==> config.mk <==
export PLATFORM = ihp-sg13g2
export DESIGN_NAME = pipeline_serializer
export DESIGN_NICKNAME = d
export VERILOG_FILES = /design/src/rtl/pipeline_serializer.sv
export SDC_FILE = /design/constraint.sdc
export NUM_CORES = 1
export LEC_CHECK = 0
export ABC_AREA = 0
export BUFFER_PORTS_ARGS = -buffer_cell sg13g2_buf_2
export CORE_MARGIN = 18
export CORE_UTILIZATION = 45
export CTS_CLUSTER_DIAMETER = 80
export DETAILED_ROUTE_END_ITERATION = 8
export PLACE_DENSITY_LB_ADDON = 0.25
export SLEW_MARGIN = 20
export SYNTH_ARGS = -nofsm -noshare
export SYNTH_HDL_FRONTEND = slang
export SYNTH_SLANG_ARGS = --single-unit
==> constraint.sdc <==
create_clock -name clock -period 0.8 [get_ports clock]
set_input_delay 0.16 -clock clock [delete_from_list [all_inputs] [get_ports clock]]
set_output_delay 0.16 -clock clock [all_outputs]
set_load 0.1 [all_outputs]
==> src/rtl/pipeline_serializer.sv <==
// Purpose: accept one wide word and emit it as PIECE_COUNT narrow pieces, emit-end piece first.
// Latency: first piece valid right after the accepting edge; PIECE_COUNT+1 cycles per word at full rate.
// Backpressure: pieces hold while data_out_ready is low; input ready only when empty, never from output handshake.
module pipeline_serializer #(
    parameter int                      WORD_WIDTH  = 32,
    parameter int                      PIECE_WIDTH = 8,
    parameter bit                      MSB_FIRST   = 1'b0,
    parameter logic [WORD_WIDTH-1:0]   RESET_VALUE = '0
) (
    input  logic                   clock,
    input  logic                   clear_n,
    input  logic                   data_in_valid,
    output logic                   data_in_ready,
    input  logic [WORD_WIDTH-1:0]  data_in,
    output logic                   data_out_valid,
    input  logic                   data_out_ready,
    output logic [PIECE_WIDTH-1:0] data_out,
    output logic                   data_out_last
);

    localparam int PIECE_COUNT = (PIECE_WIDTH > 0) ? (WORD_WIDTH / PIECE_WIDTH) : 1;
    localparam int CW          = (PIECE_COUNT > 1) ? $clog2(PIECE_COUNT) : 1;

    if (PIECE_WIDTH < 1 || (WORD_WIDTH % PIECE_WIDTH) != 0 || PIECE_COUNT < 1) begin : g_bad_params
        $error("pipeline_serializer: WORD_WIDTH must be a positive multiple of PIECE_WIDTH");
    end

    typedef enum logic {
        EMPTY    = 1'b0,
        SHIFTING = 1'b1
    } state_t;

    state_t                  state_q;
    logic [WORD_WIDTH-1:0]   word_q;
    logic [WORD_WIDTH-1:0]   word_shift_d;
    logic [CW-1:0]           count_q;

    // Vacated piece is zero-filled by the logical shift.
    if (MSB_FIRST) begin : g_msb
        assign word_shift_d = word_q << PIECE_WIDTH;
        assign data_out     = word_q[WORD_WIDTH-1 -: PIECE_WIDTH];
    end else begin : g_lsb
        assign word_shift_d = word_q >> PIECE_WIDTH;
        assign data_out     = word_q[PIECE_WIDTH-1:0];
    end

    assign data_in_ready  = clear_n && (state_q == EMPTY);
    assign data_out_valid = (state_q == SHIFTING);
    assign data_out_last  = (state_q == SHIFTING) && (count_q == '0);

    always_ff @(posedge clock or negedge clear_n) begin
        if (!clear_n) begin
            state_q <= EMPTY;
            word_q  <= RESET_VALUE;
            count_q <= '0;
        end else begin
            case (state_q)
                EMPTY: begin
                    if (data_in_valid) begin
                        word_q  <= data_in;
                        count_q <= CW'(PIECE_COUNT - 1);
                        state_q <= SHIFTING;
                    end
                end
                SHIFTING: begin
                    if (data_out_ready) begin
                        if (count_q == '0) begin
                            state_q <= EMPTY;
                        end else begin
                            word_q  <= word_shift_d;
                            count_q <= count_q - CW'(1);
                        end
                    end
                end
                default: state_q <= EMPTY;
            endcase
        end
    end

endmodule

---- After elaboration in Yosys (flattened, before gate mapping) ----
Cells that the tools add are included.
cells by class
  bitwise operators ....................... 1
  reductions and logical operators ........ 4
  eq/ne operators ......................... 3
  muxes and demuxes ....................... 12
  add/subtract/negate cells ............... 1
operator list
  operator                                                            count
  32-bit two-way mux                                                  3
  32-bit one-hot mux with 2 select lines                              1
  2-bit two-way mux                                                   3
  2-bit inequality test, second input constant                        3
  2-bit one-hot mux with 2 select lines                               1
  1-bit two-way mux                                                   3
  3-bit AND reduction                                                 1
  1-bit logical AND                                                   2
  2-bit logical NOT                                                   1
  1-bit one-hot mux with 2 select lines                               1
  2-bit by 1-bit subtractor with 2-bit output, second input constant  1
  1-bit NOT                                                           1
storage, ports and cells
  register bits ........................... 35
  input bits .............................. 36
  output and inout port bits .............. 11
  logic and storage cells ................. 24

---- Depth between registers and ports, before layout ----
Gate-level depths: netlist (run 1).
  depth after elaboration ................. 4
  mapped depth ............................ 5

---- Least setup slack after synthesis (run 1) ----
OpenSTA, ideal clock, no wires.
  kind .................................... register -> output
  start point ............................. register state_q, in the netlist data_out_valid
  end point ............................... output data_in_ready
  cell stages (with the launch flop) ...... 4
  buffers on the path ..................... 2
  data arrival time ....................... 1.365 ns
  setup slack ............................. -0.725 ns
  required time ........................... 0.640 ns
  path through ............................ dfrbpq_1 buf_8 buf_1 nor2b_1
between the ends
  word-level cells in the longest chain between the ends .. 2
ends and longest elaborated chain
  what                      RTL line  text
  start: declaration        33        state_t state_q;
  start signal: assignment  53        state_q <= EMPTY;
  start signal: assignment  62        state_q <= SHIFTING;
  start signal: assignment  68        state_q <= EMPTY;
  1-bit NOT                 -
  1-bit logical AND         47        assign data_in_ready = clear_n && (state_q == EMPTY);
  end: declaration          13        output logic data_in_ready,
No other way between the ends.

---- Final worst setup path (run 1) ----
  start point ............................. register state_q, in the netlist data_out_valid
  end point ............................... register word_q[6]
between the ends
  word-level cells in the longest chain between the ends .. 3
  elaborated cells on any way between the ends .. 6
ends and longest elaborated chain
  what                                    RTL line  text
  1-bit NOT                               -
  2-bit inequality test (no source line)  -
  3-bit AND reduction (no source line)    -
  end signal: assignment                  60        word_q <= data_in;
  end signal: assignment                  70        word_q <= word_shift_d;
  end: declaration                        34        logic [WORD_WIDTH-1:0] word_q;
Parallel ways exist; a longest one is shown, timed or not.
A chain may end at the register's enable or synchronous reset.

==> qor.txt, run 1 <==
DETAILED ROUTING
------------------------------------------------------------------------------
Total iterations of the first detailed-routing run                           4
Avg Vias per Cell                                                         5.30
Post-route antenna net violation count                                       0
Total vias in the final route                                             1151
Final routed wire length divided by cell count                         24.8 µm
Iteration-0 DRC count of the detailed router                                31
Routed wire length                                                     5.37 mm
Total DRC errors in the routed layout                                        0

WORST HOLD PATH
------------------------------------------------------------------------------
Path type of the worst min-delay path                             primary input to flip-flop

SYNTHESIS
------------------------------------------------------------------------------
Sequential element share of the synthesized area                         53.3%
Synth unique cells                                                          17
Gate Count Post-Synth                                                      129
Net count of the mapped netlist                                            165
YS warnings                                                                  1
Post-Synthesis Mean Instance Area                                     24.9 µm²
Combined area of all synthesized cells                                3220 µm²
FF+latch count, synth                                                       35

PLACE
------------------------------------------------------------------------------
Worst slack at placement                                             -0.133 ns
Placed Instance Area                                                  3770 µm²
DP HPWL                                                                4.11 mm
Port-buffer cells                                                           46
Routability Congestion                                                   0.494

TIMING
------------------------------------------------------------------------------
Upper clock frequency limit                                           1.05 GHz
Final worst hold slack                                                0.177 ns
Max-fanout violation count                                                   0
Least-Margin Pin Slew                                                 0.221 ns
Final critical-path setup slack                                      -0.157 ns
Worst slew slack as a fraction of its limit                              91.2%
Setup repair after global routing missed its margin                        yes
Final period util                                                         120%
Max-slew violation count                                                     0
Hold Violations, Final                                                       0
Max Clock Skew                                                      0.00180 ns
Shortest period the worst path allows                                 0.957 ns
Final setup vio count                                                       37

RUN STATUS
------------------------------------------------------------------------------
Result of the run                                                 finished, violations left
Violated checks                                                   setup timing

CLOCK TREE
------------------------------------------------------------------------------
Clock insertion delay at the later pin of the skew report              0.22 ns
Clock buffer depth                                                           2
Number of clock sinks seen by CTS                                           35
Buffer type at the clock tree root                                       buf_4
H-Tree Level Count                                                           3
Number of buffers inserted during clock tree synthesis                       9
CTS tree                                                                 built
Clock Pin Slew Worst Setup and Hold Paths                              0.04 ns

SETUP PATH
------------------------------------------------------------------------------
CP max-delay cell                                                     dfrbpq_2
Worst setup SP type                                                  flip-flop
Type of the worst setup path                                      flip-flop to flip-flop
Number of buffer and inverter stages on the critical path                    2
Element type at the critical path end                                flip-flop
Cells traversed along the worst timing path                       nand2_2 > o21ai_1 > buf_4 > buf_2 > mux2_2
Gate family responsible for the most delay along the worst path   buffers and inverters
Worst EP arrival                                                       1.06 ns
Biggest fanout along the worst timing path                                   7
Max incr delay on CP                                                   0.21 ns
Required time worst endpoint                                           0.90 ns

GLOBAL ROUTE
------------------------------------------------------------------------------
Grt ovf                                                                      0
Largest net degree at the start of global routing                            9
Global-route wire length before repair                                 8.53 mm
Overall Global Routing Usage                                             5.52%
Vias in the first global route                                            1286
Antenna violations before repair                                             0

FINISH
------------------------------------------------------------------------------
Total non-filler cell area in the finished layout                     4280 µm²
Filler cell count                                                          356
Proportion of layout cells with a drive suffix above 1                   39.2%
Fin util                                                                 61.2%
Antenna fix cells                                                            0
Growth of design area from synthesis to finish                           32.9%
Reg area                                                              1720 µm²
Multi-input logic area                                                1220 µm²
Final net count                                                            250

FLOORPLANNING
------------------------------------------------------------------------------
Tapcell Cnt                                                                  0
Area of the placeable core                                            6990 µm²
I/O pin count                                                               47
Total number of placement rows                                              22
Initial core utilization                                                 46.1%
X dimension of the die                                                  121 µm
Die height                                                              121 µm
Die Footprint                                                        14500 µm²

POWER
------------------------------------------------------------------------------
Leakage                                                                 207 nW
Peak supply drop                                                       9.81 mV
Power per cell area                                                2110 nW/µm²

RUN
------------------------------------------------------------------------------
Total of max-cap violations                                                  0

cell type report:
class / count / share of cell area (%)
Multi-Input combinational cell: 77 / 28.6
Clock inverter: 5 / 0.636
Clock buffer: 9 / 3.05
Inverter: 1 / 0.127
Sequential cell: 35 / 40.2
Timing Repair Buffer: 90 / 27.4
logic make-up (layout without fill, tap and decap cells):
kind of cell / after synthesis / count (layout) / synth area share (%)
flops: 35 / 35 / 53.3
simple gates: 16 / 16 / 4.46
compound gates: 4 / 4 / 1.13
buf+inv: 17 / 105 / 8.80
mux: 57 / 57 / 32.3
worst reg2reg max path, stage delays in order, from the launching register on:
cell and delay [ns]:
dfrbpq_2 0.21, nand2_2 0.05, o21ai_1 0.14, buf_4 0.18, buf_2 0.09, mux2_2 0.17
what timing repair did:
item,CTS,global route
resized for setup,30,4
setup buffers,7,7
setup endpoints to repair,44,37
hold buffers,0,0
pin swaps,3,4
synthesized netlist by cell type:
library cell	count	area, µm²
nor2_1	2	14.5
inv_1	1	5.44
and2_1	1	9.07
nand2_1	1	7.26
o21ai_1	2	18.1
a21oi_1	2	18.1
buf_1	9	65.3
mux2_2	3	59.9
buf_4	2	29.0
buf_8	2	47.2
dfrbpq_1	35	1710
buf_16	3	136
nor2_2	1	10.9
mux2_1	54	980
nand2_2	1	10.9
nor2b_1	9	81.6
nand2b_1	1	9.07
registers in the layout, indices dropped and copies added (netlist names):
name and flops:
data_out_valid 1, word_q 32, count_q 2
path summary, 6_finish.rpt:
| kind | startpoint | to | slack (ns) | cells past startpoint |
|---|---|---|---|---|
| min reg2reg | word_q[14] | word_q[14] | 0.32 | 1 |
| max | data_out_valid | word_q[6] | -0.16 | 5 |
| max in group asynchronous | clear_n | word_q[23] | 0.33 | 3 |
| min in group asynchronous | clear_n | word_q[3] | 0.32 | 2 |
| min | data_out_ready | data_out_valid | 0.18 | 3 |
| max reg2reg | data_out_valid | word_q[6] | -0.16 | 5 |
per-stage QoR:
step | TNS [ns] | cells | total power, mW
2_1_floorplan | -7.35 | 129 | 6.93
3_3_place_gp | -3.35 | 189 | 7.40
3_5_place_dp | -3.42 | 189 | 7.48
4_1_cts | -4.18 | 210 | 8.99
5_1_grt | -6.88 | 217 | 9.47
6_report | -4.77 | 217 | 9.03
metal layers:
layer   wire (µm)  GRT usage, %  vias to the layer above
Metal1          -             -                      649
Metal2       2920          13.8                      488
Metal3       2370          8.83                       14
Metal4         87             0                        0
Metal5          0             0                        -
where the power goes:
group | switching (mW) | internal (mW) | total (mW)
registers | 0.257 | 3.46 | 3.71
clock network | 0.397 | 0.430 | 0.827
logic | 1.85 | 2.64 | 4.49
total | 2.51 | 6.53 | 9.03
placed cells by master, fill, tap and decap left out:
master | Yosys | routed
dfrbpq_2 | 0 | 2
o21ai_1 | 2 | 2
buf_4 | 2 | 19
and2_2 | 0 | 1
mux2_2 | 3 | 3
nor2b_2 | 0 | 1
buf_2 | 0 | 41
nor2_1 | 2 | 2
nand2_1 | 1 | 1
buf_16 | 3 | 5
nor2b_1 | 9 | 8
dfrbpq_1 | 35 | 33
mux2_1 | 54 | 54
buf_1 | 9 | 23
nor2_2 | 1 | 1
buf_8 | 2 | 11
a21oi_1 | 2 | 2
nand2_2 | 1 | 1
inv_1 | 1 | 6
nand2b_1 | 1 | 1
Power figures use the tool's default switching activity.
==> run 2: changes to the inputs <==
--- a/config.mk
+++ b/config.mk
@@ -7,8 +7,10 @@
 export LEC_CHECK = 0
 export ABC_AREA = 0
 export BUFFER_PORTS_ARGS = -buffer_cell sg13g2_buf_2
+export CELL_PAD_IN_SITES_DETAIL_PLACEMENT = 0
+export CELL_PAD_IN_SITES_GLOBAL_PLACEMENT = 2
 export CORE_MARGIN = 18
-export CORE_UTILIZATION = 45
+export CORE_UTILIZATION = 35
 export CTS_CLUSTER_DIAMETER = 80
 export DETAILED_ROUTE_END_ITERATION = 8
 export PLACE_DENSITY_LB_ADDON = 0.25
==> run 2 against run 1 <==
The run still ends with setup timing unresolved. Combinational power fell by 4%. Power fell by 1.4%. Clock power rose by 6.8%. Sequential power barely moved. Largest cell class unchanged. Design area fell by 1.6%. Core utilization fell by 15 points.
==> qor.txt, run 2 (synthesis results as in run 1) <==
RUN STATUS
------------------------------------------------------------------------------------
Result of the run                                                       finished, violations left
Violated checks                                                         setup timing

SETUP PATH
------------------------------------------------------------------------------------
Critical path's most frequent cell                                            buf_16
Type of the worst setup path                                            flip-flop to output pin
Required time worst endpoint                                                 0.64 ns   -0.26 ns
Gate family responsible for the most delay along the worst path         buffers and inverters
Path depth of the worst reg2reg path                                               6   +1
Worst flop-to-flop path endpoint                                          word_q[31]
Max incr delay on CP                                                         0.20 ns   about the same
R2R Setup Slk                                                               -0.15 ns   about the same
Origin of the critical flop-to-flop path                                data_out_valid
Number of buffer and inverter stages on the critical path                          3   +1
Cells traversed along the worst timing path                             buf_8 > buf_16 > nor2b_2 > buf_16
Element type at the critical path end                                     output pin
Worst setup SP type                                                        flip-flop
Worst EP arrival                                                             0.80 ns   -0.26 ns
Biggest fanout along the worst timing path                                         4   -3
CP max-delay cell                                                           dfrbpq_2

PLACE
------------------------------------------------------------------------------------
Worst slack at placement                                                   -0.109 ns   +0.0233 ns
DP HPWL                                                                      4.38 mm   +6.8%
Post-placement cell count                                                        185   -2.1%
Routability Congestion                                                         0.494   +0.14%
Port-buffer cells                                                                 46   unchanged

GLOBAL ROUTE
------------------------------------------------------------------------------------
Vias in the first global route                                                  1285   -0.078%
Grt ovf                                                                            0   unchanged
Global-route wire length before repair                                       8.64 mm   +1.3%
Largest net degree at the start of global routing                                  9   unchanged
Antenna violations before repair                                                   0   unchanged
Overall Global Routing Usage                                                   4.72%   -0.80 points

DETAILED ROUTING
------------------------------------------------------------------------------------
Avg Vias per Cell                                                               5.29   -0.30%
Routed wire length                                                           5.63 mm   +4.8%
Total iterations of the first detailed-routing run                                 4   unchanged
Iteration-0 DRC count of the detailed router                                      78   +150%
Post-route antenna net violation count                                             0   unchanged
Total vias in the final route                                                   1100   -4.4%
Total DRC errors in the routed layout                                              0   unchanged
Final routed wire length divided by cell count                               27.1 µm   +9.4%

FINISH
------------------------------------------------------------------------------------
Largest Register                                                              word_q
Leading cell types in the layout, fill and taps excluded                mux2_1, buf_2, dfrbpq_1
Proportion of layout cells with a drive suffix above 1                         40.9%   +1.7 points
Flip-flop count of the largest register, all copies and words added               32   unchanged
Most common cell after layout, fill and taps aside                            mux2_1
Number of cells in the finished layout apart from fillers                        208   -4.1%
Fin util                                                                       46.6%   -15 points
Growth of design area from synthesis to finish                                 30.8%
Final net count                                                                  239   -4.4%
Antenna fix cells                                                                  0   unchanged

FLOORPLANNING
------------------------------------------------------------------------------------
Total number of placement rows                                                    25   +14%
Initial core utilization                                                       35.6%   -10 points
I/O pin count                                                                     47   unchanged
Area of the placeable core                                                  9030 µm²   +29%
Die height                                                                    132 µm   +9.4%
Tapcell Cnt                                                                        0   unchanged
X dimension of the die                                                        132 µm   +9.4%
Die Footprint                                                              17400 µm²   +20%

TIMING
------------------------------------------------------------------------------------
Worst slew slack as a fraction of its limit                                    94.7%   +3.5 points
Max Clock Skew                                                            0.00485 ns   +0.00305 ns
Final setup vio count                                                             36   -2.7%
Final critical-path setup slack                                            -0.157 ns   +0.000286 ns
Final period util                                                               120%   about the same
Max-fanout violation count                                                         0   unchanged
Least-Margin Pin Slew                                                       0.134 ns   -0.0870 ns
Final worst hold slack                                                      0.158 ns   -0.0188 ns
Hold Violations, Final                                                             0   unchanged
Setup repair after global routing missed its margin                              yes
Shortest period the worst path allows                                       0.957 ns   -0.000286 ns
Max-slew violation count                                                           0   unchanged
Upper clock frequency limit                                                 1.05 GHz   about the same

CLOCK TREE
------------------------------------------------------------------------------------
CTS tree                                                                       built
Number of clock sinks seen by CTS                                                 35   unchanged
Number of buffers inserted for hold repair after clock tree synthesis              0   unchanged
Number of buffers inserted during clock tree synthesis                             9   unchanged
Clock Pin Slew Worst Setup and Hold Paths                                    0.04 ns   about the same
H-Tree Level Count                                                                 3   unchanged
Buffer type at the clock tree root                                             buf_4
Clock buffer depth                                                                 2   unchanged
Clock insertion delay at the later pin of the skew report                    0.23 ns   about the same

POWER
------------------------------------------------------------------------------------
Peak supply drop                                                             12.6 mV   +29%
Power per cell area                                                      2120 nW/µm²   +0.17%
Power after layout                                                           8.90 mW   -1.4%
Leakage                                                                       331 nW   +60%

WORST HOLD PATH
------------------------------------------------------------------------------------
Depth of the worst hold-timing path                                                3   unchanged
Terminating pin of the worst hold path                                  data_out_valid
Worst min-delay path startpoint                                         data_out_ready
Path type of the worst min-delay path                                   primary input to flip-flop

RUN
------------------------------------------------------------------------------------
Total of max-cap violations                                                        0   unchanged

## run 2: cell types whose count changed in the layout (fill, tap and decap cells not counted)
| cell | delta |
|---|---|
| buf_1 | -9 |
| buf_16 | -1 |
| buf_4 | -2 |
| buf_8 | +3 |
## run 2: worst reg2reg max path: stages (launching register included)
cell and delay [ns]:
dfrbpq_2 0.21, buf_8 0.08, nand2_2 0.04, o21ai_1 0.10
buf_2 0.14, buf_8 0.10, mux2_1 0.16
## run 2: stage by stage
stage | instance area [µm²] | TNS [ns]
finish | 4210 | -4.80
floorplan | 3260 | -7.35
global route | 4210 | -7.42
CTS | 4160 | -5.00
global placement | 3810 | -2.93
detailed placement | 3810 | -2.99
## run 2: routing by layer
layer	global-route usage, %	vias up	wire length (µm)
Metal5	0	-	0
Metal4	0	0	9
Metal3	7.20	4	2440
Metal2	12.3	474	3180
Metal1	-	622	-
## run 2: layout make-up
| type | count | area, µm² |
|---|---|---|
| clock inverter | 5 | 27.2 |
| clock buffer | 11 | 145 |
| timing repair buffer | 79 | 1090 |
| multi-input combinational | 77 | 1220 |
| inverter | 1 | 5.44 |
| sequential | 35 | 1720 |
| fill | 543 | 4820 |
## run 2: worst max-delay path by stage
stage,cells after the start,slack (ns),endpoint,from
finish,4,-0.16,data_in_ready,data_out_valid
floorplan,4,-0.24,data_out_valid,data_out_valid
global placement,6,-0.10,word_q[3],data_out_ready
global route,6,-0.23,word_q[31],data_out_valid
CTS,4,-0.17,data_in_ready,data_out_valid
detailed placement,6,-0.11,word_q[3],data_out_ready
## run 2: what timing repair did
item                       4_1_cts  5_1_grt
resized for setup               16        7
setup endpoints to repair       41       40
pin swaps                        0        1
setup buffers                    6        1
## run 2: where the power goes
group	switching, mW	internal, mW	total (mW)
registers	0.265	3.46	3.72
clock network	0.424	0.458	0.883
logic	1.83	2.47	4.30
total	2.52	6.38	8.90
